### src/rtl/run_det_pkg.sv
// Shared types and defaults for the time-shared run detector.
package run_det_pkg;

    localparam int RUN_LEN_DEF = 3;
    localparam int CNT_W_DEF   = 8;

    typedef enum logic [1:0] {
        IDLE   = 2'd0,
        STREAM = 2'd1,
        REPORT = 2'd2
    } state_e;

    // Requester-index width; never narrower than one bit.
    function automatic int id_w(input int n);
        return (n > 1) ? $clog2(n) : 1;
    endfunction

endpackage

### src/rtl/run_det_core.sv
// Consecutive-ones detector: saturating run counter with a Mealy hit output.
module run_det_core
    import run_det_pkg::*;
#(
    parameter int RUN_LEN = RUN_LEN_DEF
) (
    input  logic clk,
    input  logic rst,
    input  logic clr,
    input  logic en,
    input  logic bit_i,
    output logic hit
);

    localparam int RW = (RUN_LEN > 1) ? $clog2(RUN_LEN) : 1;
    localparam logic [RW-1:0] RUN_MAX = RW'(RUN_LEN - 1);

    logic [RW-1:0] cnt_q;

    assign hit = en & bit_i & (cnt_q == RUN_MAX);

    // Count holds on cycles without a beat so stalls never break a run.
    always_ff @(posedge clk or posedge rst) begin
        if (rst) begin
            cnt_q <= '0;
        end else if (clr) begin
            cnt_q <= '0;
        end else if (en) begin
            if (!bit_i)
                cnt_q <= '0;
            else if (cnt_q != RUN_MAX)
                cnt_q <= cnt_q + RW'(1);
        end
    end

endmodule

### src/rtl/run_det_sched.sv
// Round-robin scheduler sharing one run detector among N_REQ serial requesters.
// Build option RUNDET_TIMEOUT_EN adds an idle-beat timeout that aborts a stalled packet.
module run_det_sched
    import run_det_pkg::*;
#(
    parameter int N_REQ       = 4,
    parameter int RUN_LEN     = RUN_LEN_DEF,
    parameter int CNT_W       = CNT_W_DEF,
    parameter int TIMEOUT_CYC = 16
) (
    input  logic                   clk,
    input  logic                   rst,
    input  logic [N_REQ-1:0]       req,
    input  logic [N_REQ-1:0]       s_valid,
    input  logic [N_REQ-1:0]       s_data,
    input  logic [N_REQ-1:0]       s_last,
    output logic [N_REQ-1:0]       s_ready,
    output logic [N_REQ-1:0]       grant,
    output logic                   busy,
    output logic                   done,
    output logic [id_w(N_REQ)-1:0] done_id,
    output logic [CNT_W-1:0]       match_cnt,
    output logic                   abort
);

    localparam int ID_W = id_w(N_REQ);

    if (N_REQ < 2 || N_REQ > 8 || RUN_LEN < 1 || RUN_LEN > 15 || CNT_W < 1 || TIMEOUT_CYC < 1)
    begin : g_param_chk
        $error("run_det_sched: parameter out of range");
    end

    state_e           state_q;
    logic [ID_W-1:0]  rr_q, rr_d, gidx_q;
    logic [N_REQ-1:0] grant_q;
    logic [CNT_W-1:0] cnt_q, cnt_d;
    logic             busy_q, done_q, abort_q;
    logic [ID_W-1:0]  done_id_q;
    logic [CNT_W-1:0] match_cnt_q;

    logic             beat, cur_bit, cur_last, hit, core_clr, tmo;
    logic             pick_vld, hi_vld;
    logic [ID_W-1:0]  pick_idx, hi_idx, lo_idx;

    function automatic logic [CNT_W-1:0] sat_inc(input logic [CNT_W-1:0] v, input logic inc);
        if (inc && (v != '1))
            return v + CNT_W'(1);
        return v;
    endfunction

    assign s_ready  = (state_q == STREAM) ? grant_q : '0;
    assign beat     = |(s_valid & s_ready);
    assign cur_bit  = s_data[gidx_q];
    assign cur_last = s_last[gidx_q];
    assign core_clr = (state_q == REPORT);
    assign cnt_d    = sat_inc(cnt_q, hit);
    assign rr_d     = (int'(gidx_q) == N_REQ - 1) ? '0 : gidx_q + ID_W'(1);

    run_det_core #(
        .RUN_LEN (RUN_LEN)
    ) u_core (
        .clk   (clk),
        .rst   (rst),
        .clr   (core_clr),
        .en    (beat),
        .bit_i (cur_bit),
        .hit   (hit)
    );

    // Lowest set request at or above the pointer wins, else the lowest overall (wrap).
    always_comb begin
        pick_vld = 1'b0;
        hi_vld   = 1'b0;
        lo_idx   = '0;
        hi_idx   = '0;
        for (int i = N_REQ - 1; i >= 0; i--) begin
            if (req[i]) begin
                pick_vld = 1'b1;
                lo_idx   = ID_W'(i);
                if (i >= int'(rr_q)) begin
                    hi_vld = 1'b1;
                    hi_idx = ID_W'(i);
                end
            end
        end
        pick_idx = hi_vld ? hi_idx : lo_idx;
    end

`ifdef RUNDET_TIMEOUT_EN
    localparam int TO_W = $clog2(TIMEOUT_CYC + 1);
    logic [TO_W-1:0] idle_q;

    assign tmo = (state_q == STREAM) && !beat && (idle_q == TO_W'(TIMEOUT_CYC - 1));

    always_ff @(posedge clk or posedge rst) begin
        if (rst)
            idle_q <= '0;
        else if (state_q != STREAM || beat)
            idle_q <= '0;
        else
            idle_q <= idle_q + TO_W'(1);
    end
`else
    assign tmo = 1'b0;
`endif

    always_ff @(posedge clk or posedge rst) begin
        if (rst) begin
            state_q     <= IDLE;
            rr_q        <= '0;
            gidx_q      <= '0;
            grant_q     <= '0;
            cnt_q       <= '0;
            busy_q      <= 1'b0;
            done_q      <= 1'b0;
            done_id_q   <= '0;
            match_cnt_q <= '0;
            abort_q     <= 1'b0;
        end else begin
            done_q <= 1'b0;
            case (state_q)
                IDLE: begin
                    if (pick_vld) begin
                        grant_q <= N_REQ'(1) << pick_idx;
                        gidx_q  <= pick_idx;
                        busy_q  <= 1'b1;
                        state_q <= STREAM;
                    end
                end
                STREAM: begin
                    if (beat)
                        cnt_q <= cnt_d;
                    if ((beat && cur_last) || tmo) begin
                        grant_q     <= '0;
                        done_q      <= 1'b1;
                        done_id_q   <= gidx_q;
                        match_cnt_q <= cnt_d;
                        abort_q     <= tmo;
                        state_q     <= REPORT;
                    end
                end
                REPORT: begin
                    cnt_q   <= '0;
                    rr_q    <= rr_d;
                    busy_q  <= 1'b0;
                    state_q <= IDLE;
                end
                default: state_q <= IDLE;
            endcase
        end
    end

    assign grant     = grant_q;
    assign busy      = busy_q;
    assign done      = done_q;
    assign done_id   = done_id_q;
    assign match_cnt = match_cnt_q;
    assign abort     = abort_q;

endmodule

### config.mk
export PLATFORM = ihp-sg13g2
export DESIGN_NAME = run_det_sched
export DESIGN_NICKNAME = d
export VERILOG_FILES = /design/src/rtl/run_det_pkg.sv /design/src/rtl/run_det_core.sv /design/src/rtl/run_det_sched.sv
export SDC_FILE = /design/constraint.sdc
export NUM_CORES = 1
export LEC_CHECK = 0
export BUFFER_PORTS_ARGS = -buffer_cell sg13g2_buf_2
export CORE_MARGIN = 17
export CORE_UTILIZATION = 45
export CTS_CLUSTER_SIZE = 6
export DETAILED_ROUTE_END_ITERATION = 10
export PLACE_DENSITY = 0.69
export REMOVE_ABC_BUFFERS = 1
export SLEW_MARGIN = 10
export SYNTH_ARGS = -nofsm -noshare
export SYNTH_HDL_FRONTEND = slang
export SYNTH_HIERARCHICAL = 1
export SYNTH_SLANG_ARGS = --single-unit
### constraint.sdc
create_clock -name clk -period 4.3 [get_ports clk]
set_input_delay 0.645 -clock clk [delete_from_list [all_inputs] [get_ports clk]]
set_output_delay 0.645 -clock clk [all_outputs]
set_load 0.005 [all_outputs]
======== After elaboration in Yosys (flattened, before gate mapping) ========
Cells that the tools add are included.
Widths: inputs -> output; s select.
storage, ports and cells
  input bits .............................. 18
  RAM bits ................................ 0
  memories ................................ 0
  register bits ........................... 32
  output and inout port bits .............. 21
  memory bits (read-only) ................. 0
  logic and storage cells ................. 92
  bits in latches ......................... 0
cells by class
  order comparisons ....................... 4
  bitwise logic cells ..................... 3
  div/mod/pow operators ................... 0
  multiply operators ...................... 0
  $add $sub $neg .......................... 3
  multiplexer cells ....................... 46
  shift operators ......................... 1
  reductions and logical operators ........ 15
  equal/unequal tests ..................... 10
operators by type and width
  kind                 number
  $mux 2               18
  $mux 8               3
  $mux 1               16
  $pmux 8 s2           1
  $mux 4               3
  $reduce_and 2->1     6
  $add 8x1->8 const B  1
  $ne 8x8->1 const B   1
  $pmux 4 s2           1
  $reduce_bool 2->1    4
  $ne 2x2->1 const B   3
  $add 2x1->2 const B  2
  $and 4x4->4          1
  $bmux 1 s2           2
  $eq 2x1->1 const B   2
  $eq 2x2->1 const B   2
  $ge 1x2->1 const A   2
  $pmux 2 s2           1
  $reduce_or 4->1      1
  $shl 1x2->4 const A  1
  $lt 2x3->1 const B   1
  $ne 3x3->1 const B   1
  $reduce_and 3->1     1
  $and 1x1->1          2
  5 further kinds      6

======== Depth between registers and ports, before layout ========
Gate-level depths: netlist of the first run.
  depth in word-level cells ............... 11
  gate-level depth with buffers ........... 12
  depth with buffers taken out ............ 10

======== Modules after synthesis ========
The synthesis of the first run kept the hierarchy.
modules (own cells, without submodules)
  module         instances  cells an instance  area an instance (um2)  sequential area each (um2)
  run_det_sched  1          161                2848.5                  1469.7
  run_det_core   1          13                 206.8                   98.0

======== Least setup slack after synthesis of the first run ========
Ideal clock, no wire load.
  path kind ............................... input to register
  start point ............................. input port s_valid[3]
  end point ............................... register match_cnt_q[6], in the netlist match_cnt[6]
  setup time .............................. 0.122 ns
  data required time ...................... 4.178 ns
  arrival ................................. 1.985 ns
  stages .................................. 12
  path buffers ............................ 2
  setup slack ............................. 2.193 ns
  cell sequence ........................... a22oi_1 a21o_1 inv_1 buf_2 nand2_2 nor3_1 and4_1 and2_1 buf_2 nand3_1 mux2_1 mux2_1
between the ends
  word-level cells in the longest chain between the ends .. 7
  elaborated cells between the ends (all ways) .. 9
  those cells by class .................... mux (2); bitwise (3); reduce/logical (4)
ends and longest elaborated chain
  item                      line                  source
  start, declared           run_det_sched.sv:14   input logic [N_REQ-1:0] s_valid,
  $and 4x4->4               run_det_sched.sv:52   assign beat = |(s_valid & s_ready);
  $reduce_or 4->1           run_det_sched.sv:52
  via beat                  run_det_sched.sv:41   logic beat, cur_bit, cur_last, hit, core_clr, tmo;
  $and 1x1->1 (2 in a row)  run_det_core.sv:20    assign hit = en & bit_i & (cnt_q == RUN_MAX);
  via hit                   run_det_sched.sv:41
  $logic_and 1x1->1         run_det_sched.sv:46   if (inc && (v != '1))
  $mux 1                    run_det_sched.sv:46
  $mux 8                    run_det_sched.sv:48   return v;
  end signal, assigned      run_det_sched.sv:137  match_cnt_q <= cnt_d;
  end, declared             run_det_sched.sv:39   logic [CNT_W-1:0] match_cnt_q;
The timed path passes the listed nets, and every way through them passes these cells.
A chain may end at the register's enable or synchronous reset.

==> results by group, run 1 <==
Global routing
  – Remaining global-route overflow: 0
  – Overall Global Routing Usage: 0.0631
  – Vias in the first global route: between 1000 and 1500
  – First-pass GRT wire length: around 9500 um
  – Largest net degree at the start of global routing: 9
  – Antenna violations before repair: 0

Worst setup path
  – Worst-case reg-to-reg path depth: 10
  – Worst R2R End: cnt_q[7]
  – Worst R2R Start: state_q[1]
  – Critical Path Sink Type: flop
  – Reg2reg setup slack: roughly 2400 ps
  – Crit path kind: primary input to flop
  – Data required, critical path: 4400 ps
  – Worst setup SP type: primary input
  – Worst EP arrival: about 2200 ps
  – Crit Path Max Fanout: 8

Cells and area
  – Multi-input logic area: between 1000 and 1500 um2
  – Post-route design area: approximately 3500 um2
  – Fin nets: 242
  – ANT cells: 0
  – Seq. cell area: 1570 um2
  – Share of cells above drive strength 1: 0.234
  – Synth-to-Final Area Change: 14.8%
  – Final Util: 0.539
  – Fill cells: about 360

CTS
  – Cts bufs inserted: 9
  – Clock tree buffer depth: 2
  – Setup bufs post-CTS: 0
  – Clock Sinks: 32
  – CTS tree: done
  – Skew-Pair Late Insertion Delay: about 220 ps
  – Cts repair resizes: 0
  – Post-cts hold buffer count: 0
  – Root Buffer: buf_4
  – H-Tree Depth: 3
  – Worst-path clk slew: 40 ps

STA
  – Max-fanout violation count: 0
  – Worst-margin pin slew: roughly 460 ps
  – Maximum clock frequency: roughly 470 MHz
  – Final setup margin: about 2200 ps
  – Slew Limit Fails: 0
  – RSZ-0062 raised after global routing: false
  – Ratio of final minimum period to clock period: 0.496
  – Hold Vio Cnt, Final: 0
  – Setup TNS: 0 ps
  – Slew margin rel.: 0.817
  – Min Tclk post-route: roughly 2100 ps
  – Clk_skew: ~4.5 ps
  – # setup viols final: 0

Synth
  – Sequential share of the synthesized area: 0.513
  – Synthesized flop and latch total: 32
  – Cells after synthesis: about 170
  – Mapped cell area: just over 3000 um2
  – Synth warn: 4
  – Syn_area_per_cell: 17.6 um2
  – Synth cell types: 32

Routing
  – Starting DRC count in detailed routing: 89
  – Via count: 1416
  – Total Wirelength: about 5700 um
  – # DRC: 0
  – DR vias/cell: about 6.4
  – Antenna Nets Post-Route: 0
  – Routed len/inst: between 20 and 30 um
  – DRT Pass-1 Iters: 4

Die
  – Initial Util: 0.469
  – Die width: around 120 um
  – Core box area: roughly 6500 um2
  – Tapcell Cnt: 0
  – Die Y: 116 um
  – Top-Level Pins: 39
  – Rows: 21
  – Die ar.: 13500 um2

Worst hold path
  – Hold EP: match_cnt[7]
  – Worst hold stages: 2
  – Hold Crit Start: match_cnt[7]
  – Worst min-delay path class: flop to flop

Placement
  – Pre-CTS setup slack: 1970 ps
  – Dpl cell area: 3380 um2
  – Post-DP HPWL: approximately 4600 um
  – Final GP Congestion: 0.498
  – Port Buffers: 37

Run status
  – Outcome: finished clean

Pwr
  – Leak: 0.207 uW
  – Combinational Power Share: 0.254
  – Internal power: 701 uW
  – Cell Pwr Density: 263 nW/um2
  – Clock share of power: 0.156
  – Reg power frac: 0.590
  – Switching portion of total power: 0.241
  – NetSw: between 200 and 250 uW
  – Peak VDD IR: between 0.0015 and 0.002 V

Flow run
  – Max_cap viols: 0
[sequential cells by signal, indices dropped and copies added, names as in the netlist]
register,flops
busy,1
cnt_q,8
done,1
done_id,2
gidx_q,2
grant,4
match_cnt,8
rr_q,2
state_q,2
u_core/cnt_q,2
[how the worst max path moves through the flow]
stage,start,endpoint,slack [ps],depth (start not counted)
6_report,s_valid[1],cnt_q[7],2170,11
3_5_place_dp,s_valid[1],cnt_q[7],1970,11
2_1_floorplan,s_valid[3],match_cnt[6],2200,10
3_3_place_gp,s_valid[3],match_cnt[6],2100,11
4_1_cts,s_valid[1],cnt_q[7],2200,11
5_1_grt,s_valid[1],cnt_q[7],2040,11
[power groups by stage]
stage          clock [uW]  combinational [uW]  sequential, uW
3_3_place_gp            0                 229             546
5_1_grt               161                 262             553
2_1_floorplan           0                 153             543
3_5_place_dp            0                 236             549
6_report              144                 235             545
4_1_cts               149                 237             545
[cells in the final DEF (no fill, tap or decap), types with 8 or more instances in the layout]
master    instances
nand2_1          13
o21ai_1          17
nor3_1            8
nor2b_1           8
mux2_1           15
buf_2            37
dfrbpq_1         32
buf_4             9
inv_1             9
buf_1             9
[layout make-up]
| type | count | share of cell area |
|---|---|---|
| Sequential cell | 32 | 0.447 |
| Multi-Input combinational cell | 123 | 0.382 |
| Timing Repair Buffer | 46 | 0.114 |
| Clock buffer | 9 | 0.0372 |
| Inverter | 11 | 0.0181 |
| Tie cell | 1 | 0.00207 |
[per-stage QoR]
step                      hold slack (ps)  std cells  total power [uW]
final                                 281        222               924
after global routing                  308        222               976
after CTS                             285        222               931
after detailed placement              275        213               785
after global placement                271        213               775
after floorplan                       270        167               696
[cells in the mapped netlist (all sizes together)]
master   n  area (um2)
dfrbpq  32        1570
o21ai   17         154
mux2    15         272
nand2   15         116
inv     11        63.5
a21oi    8        78.0
nor2b    8        72.6
nor3     8        72.6
buf      7        78.0
nor2     7        54.4
a21o     6        76.2
and2     6        54.4
nand3    6        54.4
and3     5        63.5
nand2b   5        45.4
nand4    5        54.4
a22oi    2        21.7
nand3b   2        25.4
or2      2        18.1
xor2     2        29.0
and4     1        14.5
mux4     1        38.1
nor4     1        10.9
or3      1        12.7
tielo    1        7.26
[critical path, cell delays in order]
cell and delay (ps):
buf_2 50, a22oi_1 70, a21o_1 140, inv_1 150, nand2_2 90, nor3_1 210, and4_1 240, and2_1 190
nand4_1 200, nor2_1 140, a21o_1 100
[per-layer routing]
layer   vias to the layer above  GRT usage  wire, um
Metal2                      648      0.187      3530
Metal3                       39     0.0798      2050
Metal5                        -          0         0
Metal4                        0          0       141
Metal1                      729          -         -
[logic make-up after synthesis]
| group | Yosys count | share of synthesized area |
|---|---|---|
| other | 1 | 0.00238 |
| buffers and inverters | 18 | 0.0463 |
| muxes | 16 | 0.102 |
| xor gates and xnor gates | 2 | 0.00950 |
| AOI/OAI and AO/OA | 33 | 0.108 |
| and+or+nand+nor | 72 | 0.219 |
| DFF | 32 | 0.513 |
(Power assumes the default switching activity.)
==> inputs of run 2 (changes only) <==
--- a/config.mk
+++ b/config.mk
@@ -5,12 +5,13 @@
 export SDC_FILE = /design/constraint.sdc
 export NUM_CORES = 1
 export LEC_CHECK = 0
+export ABC_AREA = 1
 export BUFFER_PORTS_ARGS = -buffer_cell sg13g2_buf_2
 export CORE_MARGIN = 17
 export CORE_UTILIZATION = 45
 export CTS_CLUSTER_SIZE = 6
 export DETAILED_ROUTE_END_ITERATION = 10
-export PLACE_DENSITY = 0.69
+export PLACE_DENSITY = 0.71
 export REMOVE_ABC_BUFFERS = 1
 export SLEW_MARGIN = 10
 export SYNTH_ARGS = -nofsm -noshare
==> constraint.sdc (replaced) <==
create_clock -name clk -period 1.86 [get_ports clk]
set_input_delay 0.279 -clock clk [delete_from_list [all_inputs] [get_ports clk]]
set_output_delay 0.279 -clock clk [all_outputs]
set_load 0.005 [all_outputs]
==> run 2 against run 1 <==
- worst hold slack gained 3.5 ps
- routed wire length shrank 5.2%
- register-to-register slack lost 2100 ps
- final area grew 4.2%
- first-iteration DRC count shrank 38%
- critical endpoint is now match_cnt[6]
- largest cell class unchanged
- highest routed layer unchanged
==> results by group, run 2 <==
Run status
  – Outcome: finished clean

Global routing
  – Largest net degree at the start of global routing: 9 (unchanged)
  – Overall Global Routing Usage: 0.0592 (-0.00395)
  – First-pass GRT wire length: 9090 um (-4.0%)
  – Antenna violations before repair: 0 (unchanged)
  – Remaining global-route overflow: 0 (unchanged)
  – Vias in the first global route: 1553 (+9.1%)

STA
  – Slew Limit Fails: 0 (unchanged)
  – Worst-margin pin slew: 436 ps (-22.5 ps)
  – Hold Vio Cnt, Final: 0 (unchanged)
  – Max-fanout violation count: 0 (unchanged)
  – Min Tclk post-route: 1580 ps
  – Setup TNS: 0 ps (unchanged)
  – Ratio of final minimum period to clock period: 0.852
  – # setup viols final: 0 (unchanged)
  – RSZ-0062 raised after global routing: false
  – Clk_skew: 3.87 ps (-0.649 ps)
  – Maximum clock frequency: ~630 MHz
  – Slew margin rel.: 0.826 (+0.00899)

Synth
  – Synth cell types: 25 (-22%)
  – Area leader, netlist: dfrbpq_1
  – Top post-synthesis cells by area: dfrbpq_1 (49%), nand2_1 (13%), inv_1 (4.9%)
  – Cells after synthesis: 226 (+30%)
  – Sequential share of the synthesized area: 0.491 (-0.0222)
  – Syn_area_per_cell: 14.1 um2 (-20%)
  – Synth top cells by count: nand2_1 (56), dfrbpq_1 (32), inv_1 (29)
  – Main synth FF type: dfrbpq_1
  – Mapped cell area: 3190 um2 (+4.5%)
  – Library cell with the highest instance count after synthesis: nand2_1
  – Synthesized flop and latch total: 32 (unchanged)
  – Post-synth top area share: 0.491 (-0.0222)
  – Synth warn: 4 (unchanged)

Worst hold path
  – Worst min-delay path class: primary input to asynchronous set/reset pin

Die
  – Die Y: 118 um (+1.6%)
  – Top-Level Pins: 39 (unchanged)
  – Die ar.: 14000 um2 (+3.2%)
  – Rows: 21 (unchanged)
  – Die width: 118 um (+1.6%)
  – Tapcell Cnt: 0 (unchanged)
  – Core box area: 6630 um2 (+1.8%)
  – Initial Util: 0.482 (+0.0127)

Placement
  – Final GP Congestion: 0.517 (+3.9%)
  – Post-DP HPWL: 4290 um (-5.8%)
  – Port Buffers: 37 (unchanged)

Worst setup path
  – Worst setup SP type: flop
  – Crit path kind: flop to flop
  – Worst-case reg-to-reg path depth: 14 (+4)
  – Critical Path Sink Type: flop
  – Crit Path Max Fanout: 8 (unchanged)
  – Worst EP arrival: 1690 ps (-550 ps)
  – Data required, critical path: 1960 ps (-2440 ps)

Pwr
  – Total power: 1310 uW (+42%)
  – Peak VDD IR: 0.00559 V (+240%)
  – Leak: 0.196 uW (-5.2%)
  – Cell Pwr Density: 358 nW/um2 (+36%)

Routing
  – Antenna Nets Post-Route: 0 (unchanged)
  – Starting DRC count in detailed routing: 55 (-38%)
  – # DRC: 0 (unchanged)
  – Routed len/inst: 19.6 um (-24%)
  – DRT Pass-1 Iters: 4 (unchanged)
  – DR vias/cell: 5.35 (-16%)
  – Metal2 Wirelength: 2750 um (-22%)
  – Metal4 wire len: 78 um (-45%)
  – Via count: 1477 (+4.3%)
  – Metal3 WL post-DR: 2590 um (+26%)
  – Total Wirelength: 5420 um (-5.2%)

Cells and area
  – Most frequent cells in the layout: nand2_1 (56), buf_2 (38), dfrbpq_1 (32)
  – Share of cells above drive strength 1: 0.243 (+0.00852)
  – Commonest non-fill, non-tap cell in the layout: nand2_1
  – Multi-input logic area: 1380 um2 (+2.8%)
  – Fill cells: 411 (+14%)
  – Synth-to-Final Area Change: 14.5%
  – Fin nets: 296 (+22%)
  – Seq. cell area: 1570 um2 (unchanged)
  – ANT cells: 0 (unchanged)

CTS
  – Skew-Pair Late Insertion Delay: 220 ps (about the same)
  – H-Tree Depth: 3 (unchanged)
  – Post-cts hold buffer count: 0 (unchanged)
  – Setup bufs post-CTS: 0 (unchanged)
  – CTS tree: done
  – Clock Sinks: 32 (unchanged)
  – Cts repair resizes: 0 (unchanged)
  – Worst-path clk slew: 40 ps (about the same)
  – Cts bufs inserted: 9 (unchanged)
  – Clock tree buffer depth: 2 (unchanged)
  – Root Buffer: buf_4

Flow run
  – Max_cap viols: 0 (unchanged)
## run 2: power breakdown
part           internal (uW)  switching [uW]
sequential               918            6.37
clock                    176             149
combinational           28.4            32.2
total                   1120             188
## run 2: final timing paths
check / from / slack, ps / endpoint
worst max-delay path: state_q[0] / 280 / match_cnt[6]
worst min-delay path: rst / 280 / u_core/cnt_q[0]
worst max register to register: state_q[0] / 280 / match_cnt[6]
worst min register to register: match_cnt[5] / 290 / match_cnt[5]
max in group asynchronous: rst / 1040 / grant[1]
min in group clk: match_cnt[5] / 290 / match_cnt[5]
## run 2: area by class of cell
cell class / instances / area share
Sequential cell: 32 / 0.429
Multi-Input combinational cell: 158 / 0.376
Timing Repair Buffer: 44 / 0.106
Inverter: 32 / 0.0511
Clock buffer: 9 / 0.0357
Tie cell: 1 / 0.00198
## run 2: stage by stage
step / cell area (um2) / instances / hold WS, ps / setup slack, ps / util
5_1_grt: 3660 / 276 / 274 / 37.5 / 0.552
2_1_floorplan: 3140 / 223 / 276 / 440 / -
6_report: 3660 / 276 / 285 / 276 / 0.552
3_3_place_gp: 3530 / 267 / 283 / 316 / 0.532
3_5_place_dp: 3530 / 267 / 285 / 287 / 0.532
4_1_cts: 3660 / 276 / 276 / 269 / 0.552
## run 2: cells by family (layout without fill, tap and decap cells)
kind of cell	after synthesis	after routing	share of synthesized area
AND/OR/NAND/NOR	128	128	0.334
flip-flops	32	32	0.491
buffers and inverters	35	85	0.0756
other	1	1	0.00227
XOR/XNOR	6	6	0.0273
AO/OA/AOI/OAI	24	24	0.0699
## run 2: routing by layer
metal / global-route usage / up-vias / share of wire
Metal1: - / 835 / -
Metal4: 0 / 0 / 0.014
Metal2: 0.139 / 629 / 0.51
Metal3: 0.102 / 13 / 0.48
Metal5: 0 / - / 0
## run 2: worst max-delay path, stage by stage, from the launching register on
cell	delay, ps
dfrbpq_1	210
nand2_2	140
nor2b_1	110
nand2_1	80
nand2_2	50
inv_1	40
nand2_2	80
nor2b_1	160
inv_1	60
nor3_2	160
nand2_1	100
nor2_1	100
inv_1	70
nand3_1	50
nand2_1	40
